**src/rtl/mem_arbiter.sv**
```systemverilog
// mem_arbiter: round-robin arbiter giving the fetch and data ports shared access to one word-wide memory.
// It places byte accesses on byte lanes, rejects odd-address word accesses and reports when it is idle.
module mem_arbiter #(
    parameter int ADDR_W  = 16,
    parameter int MEM_LAT = 2
) (
    input  logic              clock,
    input  logic              resetN,
    input  logic              quiesce,
    output logic              idle,
    input  logic              ifReq,
    input  logic [ADDR_W-1:0] ifAddr,
    output logic              ifGnt,
    output logic              ifValid,
    output logic              ifErr,
    output logic [15:0]       ifRdata,
    input  logic              dReq,
    input  logic              dWe,
    input  logic              dByte,
    input  logic [ADDR_W-1:0] dAddr,
    input  logic [15:0]       dWdata,
    output logic              dGnt,
    output logic              dValid,
    output logic              dErr,
    output logic [15:0]       dRdata,
    output logic              memEn,
    output logic              memWe,
    output logic [ADDR_W-1:0] memAddr,
    output logic [1:0]        memBe,
    output logic [15:0]       memWdata,
    input  logic [15:0]       memRdata
);
    typedef enum logic [2:0] {IDLE, ACCESS, WAIT, RESP, ERR} state_t;
    state_t      state_q;
    logic        d_first_q, win_q, we_q, byte_q, odd_q;
    logic [2:0]  cnt_q;
    logic        win_d, we_d, byte_d, mis_d;
    logic [ADDR_W-1:0] addr_d;
    logic [15:0] rd_d;
    // A lone requester wins; on a collision the pointer decides.
    assign win_d  = dReq & (~ifReq | d_first_q);
    assign we_d   = win_d & dWe;
    assign byte_d = win_d & dByte;
    assign addr_d = win_d ? dAddr : ifAddr;
    assign mis_d  = ~byte_d & addr_d[0];
    assign rd_d   = we_q ? 16'h0000 : !byte_q ? memRdata : {8'h00, odd_q ? memRdata[7:0] : memRdata[15:8]};
    assign idle   = state_q == IDLE;
    always_ff @(posedge clock) begin
        if (!resetN) begin
            state_q   <= IDLE;
            d_first_q <= 1'b1;
            win_q     <= 1'b0;
            we_q      <= 1'b0;
            byte_q    <= 1'b0;
            odd_q     <= 1'b0;
            cnt_q     <= '0;
            ifGnt     <= 1'b0;
            ifValid   <= 1'b0;
            ifErr     <= 1'b0;
            ifRdata   <= '0;
            dGnt      <= 1'b0;
            dValid    <= 1'b0;
            dErr      <= 1'b0;
            dRdata    <= '0;
            memEn     <= 1'b0;
            memWe     <= 1'b0;
            memAddr   <= '0;
            memBe     <= '0;
            memWdata  <= '0;
        end else begin
            ifGnt    <= 1'b0;
            ifValid  <= 1'b0;
            ifErr    <= 1'b0;
            dGnt     <= 1'b0;
            dValid   <= 1'b0;
            dErr     <= 1'b0;
            memEn    <= 1'b0;
            memWe    <= 1'b0;
            memAddr  <= '0;
            memBe    <= '0;
            memWdata <= '0;
            case (state_q)
                IDLE: if (!quiesce && (ifReq || dReq)) begin
                    win_q     <= win_d;
                    we_q      <= we_d;
                    byte_q    <= byte_d;
                    odd_q     <= addr_d[0];
                    d_first_q <= ~win_d;
                    dGnt      <= win_d;
                    ifGnt     <= ~win_d;
                    if (mis_d) begin
                        state_q <= ERR;
                        dErr    <= win_d;
                        ifErr   <= ~win_d;
                    end else begin
                        state_q  <= ACCESS;
                        memEn    <= 1'b1;
                        memWe    <= we_d;
                        memAddr  <= {addr_d[ADDR_W-1:1], 1'b0};
                        memBe    <= byte_d ? (addr_d[0] ? 2'b01 : 2'b10) : 2'b11;
                        memWdata <= !we_d ? 16'h0000 : byte_d ? {2{dWdata[7:0]}} : dWdata;
                    end
                end
                ACCESS: begin
                    state_q <= WAIT;
                    cnt_q   <= 3'(MEM_LAT - 1);
                end
                // Leaving WAIT lands exactly on the edge where the read word is valid.
                WAIT: if (cnt_q == 3'd0) begin
                    state_q <= RESP;
                    dValid  <= win_q;
                    ifValid <= ~win_q;
                    if (win_q) dRdata <= rd_d;
                    else ifRdata <= rd_d;
                end else begin
                    cnt_q <= cnt_q - 3'd1;
                end
                RESP: state_q <= IDLE;
                ERR: state_q <= IDLE;
                default: state_q <= IDLE;
            endcase
        end
    end
endmodule
```
**config.mk**
```make
export PLATFORM = asap7
export DESIGN_NAME = mem_arbiter
export DESIGN_NICKNAME = d
export VERILOG_FILES = /design/src/rtl/mem_arbiter.sv
export SDC_FILE = /design/constraint.sdc
export NUM_CORES = 1
export LEC_CHECK = 0
export BUFFER_PORTS_ARGS = -buffer_cell BUFx2_ASAP7_75t_R
export CAP_MARGIN = 10
export CORE_AREA = 1 1 11.9 12.1
export CORNER = BC
export DETAILED_ROUTE_END_ITERATION = 6
export DIE_AREA = 0 0 12.9 13.1
export PLACE_DENSITY = 0.77
export SETUP_SLACK_MARGIN = 2.0
export SLEW_MARGIN = 10
export SYNTH_ARGS = -nofsm -noshare
export SYNTH_HDL_FRONTEND = slang
export SYNTH_SLANG_ARGS = --single-unit
```
**constraint.sdc**
```tcl
# times in ps, capacitances in fF
create_clock -name clock -period 180 [get_ports clock]
set_clock_uncertainty 10 [all_clocks]
set_input_delay 54 -clock clock [delete_from_list [all_inputs] [get_ports clock]]
set_output_delay 54 -clock clock [all_outputs]
set_load 1 [all_outputs]
```
; ---- Word level (Yosys, flattened, before mapping)
; Cells that the tools add are included.
; W data, S select, Z words.
[op_classes]
n_addsub = 1
multipliers = 0
n_div = 0
n_lt_le_gt_ge = 0
n_eq_ne = 5
n_shift = 0
n_mux = 14
bitwise_logic = 13
reduce_logical = 16
[ops]
columns = op, count
row1 = $mux W16, 4
row2 = $mux W3, 4
row3 = $reduce_and A3 Y1, 4
row4 = $pmux W3 S3, 1
row5 = $mux W8, 1
row6 = $not A1 Y1, 8
row7 = $logic_not A3 Y1, 2
row8 = $pmux W3 S2, 1
row9 = $reduce_and A2 Y1, 3
row10 = $reduce_or A5 Y1, 1
row11 = $and A1 B1 Y1, 4
row12 = $mux W2, 2
row13 = $ne A2 B2 Y1 const B, 2
row14 = $reduce_and A4 Y1, 1
row15 = $reduce_or A4 Y1, 1
row16 = $eq A3 B1 Y1 const B, 1
row17 = $eq A3 B2 Y1 const B, 1
row18 = $sub A3 B1 Y3 const B, 1
row19 = $ne A2 B1 Y1 const B, 1
row20 = $reduce_bool A2 Y1, 1
row21 = $logic_and A1 B1 Y1, 1
row22 = $logic_not A1 Y1, 1
row23 = $logic_or A1 B1 Y1, 1
row24 = $mux W1, 1
row25 = $or A1 B1 Y1, 1
[totals]
register_bits = 85
latch_bits = 0
ramBits = 0
mem_bits_ro = 0
input_bits = 71
out_inout_bits = 75
wordCells = 70
memories = 0

; ---- Logic depth before layout (Yosys ltp)
; Gate-level depths: netlist of the first run.
[logic_depth]
depth_word = 9
ltp_mapped = 7

; ---- Worst setup path before layout of the first run
; Ideal clock, no wire load.
[synth_path]
path_kind = input port to flip-flop
start = input resetN
end = register memWdata[10]
setup_time_ps = 15.0
t_arrival_ps = 178.5
t_required_ps = 155.0
setup_slack_ps = -23.5
stages = 7
path_buffers = 3
path_cell_list = BUFx6f AND4x1 OA211x2 BUFx6f AND4x1 BUFx6f OA21x2
[synth_via]
elab_chain_len = 2
[synth_rtl]
columns = item, line
row1 = from (decl), 8  ; input logic resetN,
row2 = $not A1 Y1 (no line), n/a
row3 = $reduce_or A5 Y1 (no line), n/a
row4 = to (signal assigned), 101  ; memWdata <= !we_d ? 16'h0000 : byte_d ? {2{dWdata[7:0]}} : dWdata;
row5 = to (decl), 30  ; output logic [15:0] memWdata,
; No other way between the ends.
; A chain may end at the register's enable or synchronous reset.

; ---- Final worst setup path of the first run
[layout_path]
start = register state_q[1]
end = output idle
[layout_via]
elab_chain_len = 1
[layout_rtl]
columns = item, line
row1 = from (decl), 34  ; state_t state_q;
row2 = from (signal assigned), 50  ; state_q <= IDLE;
row3 = from (signal assigned), 92  ; state_q <= ERR;
row4 = from (signal assigned), 96  ; state_q <= ACCESS;
row5 = $logic_not A3 Y1, 47  ; assign idle = state_q == IDLE;
row6 = to (decl), 10  ; output logic idle,
; No other way between the ends.

==> impl_summary.txt, run 1 <==
----------------------------------------------------
[Run status]
  Status ... complete, but fails checks
  Failing checks ... setup timing

[Hold path]
  Hold/Removal Path Class ... primary input to flop

[Clock network]
  TritonCTS clock tree ... built
  Insertion delay of the later-clocked pin in the worst-skew pair ... 47 ps
  CTS Hold Buffers Added ... 0
  Clock buffer depth ... 2
  H-tree depth reported by CTS ... 3
  Clock input transition at the sequential cells of the worst setup and hold paths ... 19 ps
  CTS Root Buffer Type ... BUFx4
  Clock tree sinks ... 84
  TritonCTS Buffers ... 9

[STA]
  Fin. Hold Viols ... 0
  Final worst setup slack ... -23.81 ps
  Fmax ... 4906 MHz
  Ratio of final minimum period to clock period ... 1.132
  Setup repair after global routing missed its margin ... yes
  Actual transition at the worst max-transition pin ... between 70 and 80 ps
  Max-slew violation count ... 0
  Number of setup violations in the final report ... 43
  Max-slew headroom ... 0.7618
  Post-layout minimum cycle time ... 203.8 ps

[Routing]
  Routed len/inst ... 1.690 um
  Post-DR vias/cell ... 6.035
  Number of violations reported at the end of detailed-routing iteration 0 ... 65
  Detailed Routing Iterations Pass 1 ... 3
  Final wirelength ... 1.203 mm
  Number of vias after detailed routing ... between 4k and 5k
  Post-detailed-route DRC marker count ... 0
  Antenna viol nets, final ... 0

[Final layout]
  Flip-flop and latch area ... 24.49 um2
  Top library cells by usage in the layout, fill and taps aside ... BUFx2 (129), INVx1 (86), DFFHQNx1 (84)
  Final nets ... 698
  Most common library cell in the layout ignoring fill and taps ... BUFx2
  Fin cells ... 712
  ANT cells ... 0
  Fraction of layout cells with a size suffix above 1 ... 0.5522
  Fillers ... 608
  Area of the multi-input gates ... 23.20 um2
  Final instance area ... 73.03 um2
  Area growth from synthesis to layout ... 36.45%
  End-of-flow core utilization ... 0.6230

[Yosys]
  Unique masters post-synth ... 24
  Number of instances in the synthesized netlist ... 435
  Synth Cell Area ... 53.52 um2
  Syn Nets ... 506
  Yosys warning total ... 1
  Top area cells in the synthesized netlist ... DFFHQNx1 (46%), OA211x2 (8.9%), AND2x2 (8.5%)
  Sequential share of the synthesized area ... 0.4576
  Share of the synthesized area in the top cell type ... 0.4576
  Number of register bits inferred by synthesis ... 84
  Cell accounting for the most synthesized area ... DFFHQNx1
  Average instance area after synthesis ... 0.1230 um2

[Placement]
  HPWL after detailed placement ... 867.9 um
  Post-placement cell count ... roughly 660
  Count of input and output buffers ... 144
  Place WS ... -18.67 ps
  Area post-placement ... 66.47 um2
  Routability congestion estimate ... 0.5413

[Critical path]
  Highest net fanout along the worst path ... 2
  CP most frequent cell ... BUFx3
  Type of element capturing the critical path ... primary output
  Path type of the worst setup path ... flop to primary output
  Largest stage delay on the critical path ... 42 ps
  Critical path cell sequence ... BUFx3, AND3x1, BUFx3
  Critical Path Slowest Stage Cell ... DFFHQNx1
  Critical Path Start Type ... flop
  Endpoint arrival time on the critical path ... 140 ps
  Critical Path RT ... about 120 ps

[Floorplan]
  I/O pin count ... ~150
  Die area ... 169.0 um2
  Number of placement rows ... 40
  Area of the core ... between 100 and 150 um2
  Die outline width ... between 10 and 15 um
  Chip height ... 13.10 um
  Initial standard-cell utilization of the core ... 0.4566

[GRT]
  First-pass GRT wire length ... 1.802 mm
  Global router's overall resource usage ... 0.08252
  Grt total ovfl ... 0
  Number of global-route vias before repair ... 4084
  Pin count of the biggest net entering global routing ... between 40 and 50

[Flow run]
  Max-cap viol count ... 0

[Pwr]
  Leak ... 54.11 nW
  Maximum VDD drop ... 10630 uV
  Total power ... 1.649 mW
  Total power divided by cell area ... roughly 23000 nW/um2

----------------------------------------------------
## metrics by stage
step	TNS [ps]	hold slack, ps
2_1_floorplan	-450.5	27.41
3_3_place_gp	-454.2	31.39
3_5_place_dp	-477.0	31.43
4_1_cts	-43.30	6.960
5_1_grt	-595.7	5.668
6_report	-329.9	7.893
## worst max-delay path: cells and delay by family, from the launching register on
kind | cells | cell delay (ps)
buffers and inverters | 2 | 30
and+or+nand+nor | 1 | 20
DFF | 1 | 42
## per-layer routing
layer	GRT usage	wire (um)
M7	0	0
M6	0	0
M5	0.03503	65
M4	0.04501	163
M3	0.1600	562
M2	0.1675	413
## worst paths after layout
| path | slack, ps | cells after the start | end | from |
|---|---|---|---|---|
| max | -24 | 3 | idle | state_q[1]$_SDFFE_PN0P_ |
| min | 8 | 2 | ifErr$_SDFF_PN0_ | ifAddr[0] |
| max reg2reg | -16 | 6 | memWdata[8]$_SDFF_PP0_ | state_q[2]$_SDFFE_PN0P_ |
| min reg2reg | 32 | 1 | ifValid$_SDFF_PN0_ | win_q$_SDFFE_PN0P_ |
## timing repair
item / 4_1_cts / 5_1_grt
gates cloned: 0 / 7
setup buffers: 6 / 28
resized for setup: 2 / 29
pin swaps: 1 / 3
endpoints found under the setup margin: 16 / 89
## synth_stat cells
| cell | count |
|---|---|
| AND5x1 | 1 |
| AO21x1 | 11 |
| OR4x1 | 1 |
| TIELOx1 | 1 |
| AND3x1 | 39 |
| OR5x1 | 2 |
| BUFx6f | 4 |
| OA21x2 | 25 |
| AND3x4 | 1 |
| OR3x1 | 3 |
| NOR2x1 | 3 |
| AND4x1 | 11 |
| AOI211x1 | 1 |
| XNOR2x2 | 1 |
| OAI21x1 | 3 |
| AO32x1 | 1 |
| DFFHQNx1 | 84 |
| BUFx2 | 21 |
| BUFx3 | 3 |
| OR4x2 | 1 |
| AND2x2 | 52 |
| NAND2x1 | 38 |
| OA211x2 | 41 |
| INVx1 | 87 |
## flip-flops by register name, indices dropped and copies added, names as in the netlist
| signal | cells |
|---|---|
| dGnt | 1 |
| ifRdata | 16 |
| ifValid | 1 |
| memBe | 2 |
| we_q | 1 |
| win_q | 1 |
| dErr | 1 |
| memWe | 1 |
| odd_q | 1 |
| dValid | 1 |
| state_q | 3 |
| ifErr | 1 |
| memWdata | 16 |
| dRdata | 16 |
| byte_q | 1 |
| cnt_q | 3 |
| memAddr | 15 |
| memEn | 1 |
| d_first_q | 1 |
| ifGnt | 1 |
## cell type report
type,count,area share
clock buffers,15,0.02975
clock inverters,1,0.0009982
inverters,87,0.05231
multi-input cells,236,0.3176
flip-flops and latches,84,0.3354
well taps,80,0.03194
tie cells,1,0.0005989
repair buffers,208,0.2314
## cell families (layout without fill, tap and decap cells)
logic type,count (synthesis),after routing,synth area share
simple gates,152,153,0.2561
buf+inv,115,311,0.1155
flops,84,84,0.4576
compound gates,82,82,0.1670
other cells,1,1,0.0008172
xor+xnor,1,1,0.002996
## where the power goes
| group | switching (mW) | internal (mW) | total, mW |
|---|---|---|---|
| clock | 0.245 | 0.310 | 0.555 |
| combinational | 0.143 | 0.186 | 0.329 |
| sequential | 0.0165 | 0.748 | 0.765 |
(Power assumes the default switching activity.)
==> run 2: changes to the inputs <==
CORE_AREA = 1 1 11.6 11.8   (was 1 1 11.9 12.1)
DIE_AREA = 0 0 12.6 12.8   (was 0 0 12.9 13.1)
clock period = 210 ps   (was 180 ps; I/O delays follow)
==> run 2 against run 1 <==
Effect of this change:
- the run now ends clean
- clock-buffer cell count shrank 3
- core utilization is 1.3 points lower
- global-route usage is 0.056 points higher
- die area decreased by 4.6%
- worst setup slack better by 25 ps
- total power fell by 21%
- first-iteration DRC count rose by 77%
- critical path depth down 1
- critical path type unchanged
==> impl_summary.txt, run 2 (same netlist as run 1, synthesis figures left out) <==
----------------------------------------------------
[Clock network]
  Clock buffer depth ... 2 (unchanged)
  Insertion delay of the later-clocked pin in the worst-skew pair ... 48 ps (about the same)
  TritonCTS clock tree ... built
  CTS Root Buffer Type ... BUFx2
  TritonCTS Buffers ... 9 (unchanged)
  CTS Hold Buffers Added ... 0 (unchanged)
  Clock input transition at the sequential cells of the worst setup and hold paths ... 30 ps (+11 ps)
  H-tree depth reported by CTS ... 3 (unchanged)
  Clock tree sinks ... 84 (unchanged)

[Final layout]
  Top library cells by usage in the layout, fill and taps aside ... BUFx2 (154), INVx1 (87), DFFHQNx1 (84)
  Final nets ... 654 (-6.3%)
  End-of-flow core utilization ... 0.6097 (-0.01328)
  Most common library cell in the layout ignoring fill and taps ... BUFx2
  ANT cells ... 0 (unchanged)
  Largest registers ... dRdata: 16 flops, ifRdata: 16 flops, memWdata: 16 flops
  Fraction of layout cells with a size suffix above 1 ... 0.5136 (-0.03861)
  Area growth from synthesis to layout ... 26.31%
  Fin cells ... 666 (-6.5%)
  Final instance area ... 67.61 um2 (-7.4%)

[STA]
  Actual transition at the worst max-transition pin ... 66.25 ps (-9.970 ps)
  Fmax ... between 4000 and 5000 MHz
  Post-route worst hold slack ... 13.34 ps (+5.450 ps)
  Number of setup violations in the final report ... 0 (-100%)
  Setup repair after global routing missed its margin ... yes
  Ratio of final minimum period to clock period ... 0.9934
  Post-layout minimum cycle time ... 208.6 ps
  Max-slew violation count ... 0 (unchanged)
  Max-slew headroom ... 0.7930 (+0.03115)
  Fin. Hold Viols ... 0 (unchanged)

[Critical path]
  Largest stage delay on the critical path ... 50 ps (+9 ps)
  Type of element capturing the critical path ... primary output
  Endpoint arrival time on the critical path ... 136 ps (-4 ps)
  Critical Path Start Type ... flop
  Critical path cell sequence ... AND3x1, BUFx3
  Critical Path RT ... 137 ps (+21 ps)
  Critical Path Slowest Stage Cell ... DFFHQNx1
  Path type of the worst setup path ... flop to primary output
  Highest net fanout along the worst path ... 5 (+3)

[GRT]
  Grt total ovfl ... 0 (unchanged)
  Pin count of the biggest net entering global routing ... 45 (unchanged)
  Global router's overall resource usage ... 0.08308 (+0.0005572)
  Number of global-route vias before repair ... 3946 (-3.4%)
  First-pass GRT wire length ... 1.758 mm (-2.4%)

[Flow run]
  Max-cap viol count ... 0 (unchanged)

[Routing]
  Final wirelength ... 1.107 mm (-8.0%)
  Post-DR vias/cell ... 6.086 (+0.84%)
  Post-detailed-route DRC marker count ... 0 (unchanged)
  Number of vias after detailed routing ... 4053 (-5.7%)
  Routed len/inst ... 1.662 um (-1.6%)
  M2 WL ... 403 um (-2.4%)
  Detailed Routing Iterations Pass 1 ... 2 (-1)
  Number of violations reported at the end of detailed-routing iteration 0 ... 115 (+77%)
  Antenna viol nets, final ... 0 (unchanged)
  M4 wire len ... 149 um (-8.6%)
  WL M3 ... 491 um (-13%)

[Floorplan]
  Area of the core ... 110.9 um2 (-5.4%)
  Number of placement rows ... 39 (-2.5%)
  Initial standard-cell utilization of the core ... 0.4827 (+0.02612)
  Chip height ... 12.80 um (-2.3%)
  I/O pin count ... 146 (unchanged)
  Die outline width ... 12.60 um (-2.3%)
  Die area ... 161.3 um2 (-4.6%)

[Placement]
  Post-placement cell count ... 648 (-1.2%)
  Count of input and output buffers ... 144 (unchanged)
  Area post-placement ... 65.70 um2 (-1.2%)
  Routability congestion estimate ... 0.5381 (-0.59%)
  HPWL after detailed placement ... 859.9 um (-0.92%)

[Pwr]
  Total power divided by cell area ... 19150 nW/um2 (-15%)
  Leak ... 45.79 nW (-15%)
  Total power ... 1.295 mW (-21%)
  Maximum VDD drop ... 7412 uV (-30%)

[Run status]
  Status ... finished, final reports clean

[Hold path]
  Hold/Removal Path Class ... primary input to flop

----------------------------------------------------
## run 2: per-stage QoR
step | TNS (ps) | setup slack (ps)
after floorplan | -12.83 | -1.425
after global placement | -18.50 | -2.470
after detailed placement | -22.43 | -2.969
after CTS | -5.323 | -5.323
after global routing | -6.284 | -6.284
final | 0 | 1.387
## run 2: worst max-delay path, delay by kind of cell, from the launching register on
kind / cells / cell delay, ps
and+or+nand+nor: 1 / 24
buffers and inverters: 1 / 14
DFF: 1 / 50
## run 2: area by class of cell
| type | instances | area, um2 |
|---|---|---|
| Clock buffer | 12 | 1.400 |
| Clock inverter | 4 | 0.3353 |
| Fill cell | 592 | 43.27 |
| Inverter | 87 | 3.805 |
| Multi-Input combinational cell | 235 | 22.80 |
| Sequential cell | 84 | 24.49 |
| Tap cell | 78 | 2.274 |
| Tie cell | 1 | 0.04374 |
| Timing Repair Buffer | 165 | 12.45 |
## run 2: path summary, 6_finish.rpt
path	cells after the start	from	to	slack [ps]
worst max-delay path	2	state_q[0]$_SDFFE_PN0P_	idle	1
worst min-delay path	2	ifAddr[0]	ifErr$_SDFF_PN0_	13
worst max register to register	6	state_q[2]$_SDFFE_PN0P_	ifRdata[3]$_SDFFE_PN0P_	8
worst min register to register	1	win_q$_SDFFE_PN0P_	ifValid$_SDFF_PN0_	29
## run 2: what timing repair did
action                                  4_1_cts  5_1_grt
endpoints found under the setup margin        1        9
gates cloned                                  0        1
setup buffers                                 4        0
pin swaps                                     1        1
resized for setup                             1        0
## run 2: metal layers
layer  vias to the layer above  part of all wire  track usage
M5                           0             0.055      0.03313
M7                           -                 0            0
M2                        2027              0.36       0.1691
M1                        1691                 -            -
M3                         262              0.44       0.1584
M6                           0                 0            0
M4                          73              0.13      0.04906
## run 2: where the power goes
group / total (mW) / switching (mW) / internal, mW
clock: 0.389 / 0.217 / 0.172
sequential: 0.659 / 0.0178 / 0.641
combinational: 0.247 / 0.111 / 0.136
total: 1.29 / 0.346 / 0.949
==> run 3: changes to the inputs <==
clock period = 260 ps   (was 210 ps; I/O delays follow)
==> run 3 against run 2 <==
Effect of this change:
- core utilization fell by 0.75 points
- critical path type unchanged
- cell count fell by 2.4%
- die area did not move
- sequential power fell by 18%
- final area fell by 1.2%
- largest cell class unchanged
==> impl_summary.txt, run 3 (same netlist as run 1, synthesis figures left out) <==
----------------------------------------------------
[Run status]
  Status ... finished, final reports clean

[Critical path]
  Largest stage delay on the critical path ... 58 ps (+8 ps)
  Critical path cell sequence ... AND3x1, BUFx2
  Critical Path Slowest Stage Cell ... DFFHQNx1
  Highest net fanout along the worst path ... 8 (+3)
  Critical Path Start Type ... flop
  Type of element capturing the critical path ... primary output
  Endpoint arrival time on the critical path ... 145 ps (+10 ps)
  Critical Path RT ... 172 ps (+35 ps)
  Path type of the worst setup path ... flop to primary output

[Routing]
  Detailed Routing Iterations Pass 1 ... 3 (+1)
  Antenna viol nets, final ... 0 (unchanged)
  Post-DR vias/cell ... 6.138 (+0.87%)
  Final wirelength ... 1.074 mm (-3.0%)
  Uppermost layer routed ... M5
  Post-detailed-route DRC marker count ... 0 (unchanged)
  Number of vias after detailed routing ... 3990 (-1.6%)
  M4 wire len ... 143 um (-4.0%)
  WL M3 ... 467 um (-4.9%)
  Routed len/inst ... 1.652 um (-0.59%)
  Number of violations reported at the end of detailed-routing iteration 0 ... 92 (-20%)
  M2 WL ... 399 um (-0.99%)

[STA]
  Post-layout minimum cycle time ... 233.4 ps
  Ratio of final minimum period to clock period ... 0.8977
  Actual transition at the worst max-transition pin ... 113.2 ps (+46.91 ps)
  Number of setup violations in the final report ... 0 (unchanged)
  Max-slew headroom ... 0.6464 (-0.1466)
  Setup TNS Final ... 0 ps (unchanged)
  Fin. Hold Viols ... 0 (unchanged)
  Setup repair after global routing missed its margin ... no
  Max-slew violation count ... 0 (unchanged)
  Fmax ... 4284 MHz

[GRT]
  First-pass GRT wire length ... 1.742 mm (-0.91%)
  Number of global-route vias before repair ... 3993 (+1.2%)
  Global router's overall resource usage ... 0.08184 (-0.001239)
  Pin count of the biggest net entering global routing ... 45 (unchanged)
  Grt total ovfl ... 0 (unchanged)

[Clock network]
  TritonCTS clock tree ... built
  CTS Hold Buffers Added ... 0 (unchanged)
  Clock input transition at the sequential cells of the worst setup and hold paths ... 28 ps (-2 ps)
  Post-CTS setup-driven buffer insertion count ... 0 (-4)
  Clock tree sinks ... 84 (unchanged)
  H-tree depth reported by CTS ... 3 (unchanged)
  CTS Root Buffer Type ... BUFx2
  TritonCTS Buffers ... 9 (unchanged)
  Insertion delay of the later-clocked pin in the worst-skew pair ... 47 ps (about the same)
  CTS resizes ... 0 (-1)
  Clock buffer depth ... 2 (unchanged)

[Floorplan]
  Die outline width ... 12.60 um (unchanged)
  Area of the core ... 110.9 um2 (unchanged)
  Chip height ... 12.80 um (unchanged)
  I/O pin count ... 146 (unchanged)
  Die area ... 161.3 um2 (unchanged)
  Initial standard-cell utilization of the core ... 0.4827 (unchanged)
  Number of placement rows ... 39 (unchanged)

[Final layout]
  Most common library cell in the layout ignoring fill and taps ... BUFx2
  Fin cells ... 650 (-2.4%)
  Top library cells by usage in the layout, fill and taps aside ... BUFx2 (154), INVx1 (87), DFFHQNx1 (84)
  Final nets ... 639 (-2.3%)
  ANT cells ... 0 (unchanged)
  Fillers ... 622 (+5.1%)
  Largest registers ... dRdata: 16 flops, ifRdata: 16 flops, memWdata: 16 flops
  Fraction of layout cells with a size suffix above 1 ... 0.5000 (-0.01361)
  Area growth from synthesis to layout ... 24.76%

[Placement]
  Count of input and output buffers ... 144 (unchanged)
  HPWL after detailed placement ... 846.5 um (-1.6%)
  Routability congestion estimate ... 0.5562 (+3.4%)
  Post-placement cell count ... 635 (-2.0%)

[Pwr]
  Total power ... 1.112 mW (-14%)
  Leak ... 44.62 nW (-2.6%)
  Maximum VDD drop ... 8177 uV (+10%)
  Total power divided by cell area ... 16650 nW/um2 (-13%)

[Hold path]
  Hold/Removal Path Class ... flop to flop

[Flow run]
  Max-cap viol count ... 0 (unchanged)

----------------------------------------------------
==> run 3: changes by cell type in the layout (fill, tap and decap cells not counted) <==
cell	previous run	this run
BUFx6f	2	1
BUFx24	1	3
BUFx4f	0	2
INVx6	1	0
BUFx3	19	5
INVx3	3	0
BUFx12	1	0
==> run 3: routing by layer <==
layer | vias up | GRT usage
M7 | - | 0
M6 | 0 | 0
M5 | 0 | 0.03568
M4 | 78 | 0.05028
M3 | 264 | 0.1467
M2 | 1988 | 0.1735
M1 | 1660 | -
==> run 3: final cells by class <==
cell class	count	area, um2	share of cell area
timing repair buffer	150	11.08	0.1659
tap	78	2.274	0.03406
sequential	84	24.49	0.3668
multi-input combinational	235	22.80	0.3415
clock buffer	15	2.274	0.03406
tie	1	0.04374	0.0006550
inverter	87	3.805	0.05699
==> run 3: power by group <==
part	internal, mW	switching (mW)
clock	0.223	0.167
combinational	0.103	0.0813
sequential	0.518	0.0203
total	0.843	0.269
==> run 3: through the flow <==
stage,instance area [um2],util,hold WS (ps),setup slack (ps)
floorplan,53.52,-,27.41,32.49
global placement,64.50,0.5817,29.70,29.79
detailed placement,64.50,0.5817,30.05,26.53
CTS,66.78,0.6022,28.06,25.94
global route,66.78,0.6022,25.27,19.90
finish,66.78,0.6022,28.22,26.59
==> run 3: worst max-delay path: cells and delay by family, from the launching register on <==
family / cells / cell delay (ps)
DFF: 1 / 58
and+or+nand+nor: 1 / 23
buffers and inverters: 1 / 15
==> run 3: path summary, 6_finish.rpt <==
kind	startpoint	to	slack (ps)	depth (start not counted)
max reg2reg	state_q[0]$_SDFFE_PN0P_	ifRdata[15]$_SDFFE_PN0P_	58	5
min reg2reg	win_q$_SDFFE_PN0P_	ifValid$_SDFF_PN0_	28	1
min	win_q$_SDFFE_PN0P_	ifValid$_SDFF_PN0_	28	1
max	state_q[1]$_SDFFE_PN0P_	idle	27	2
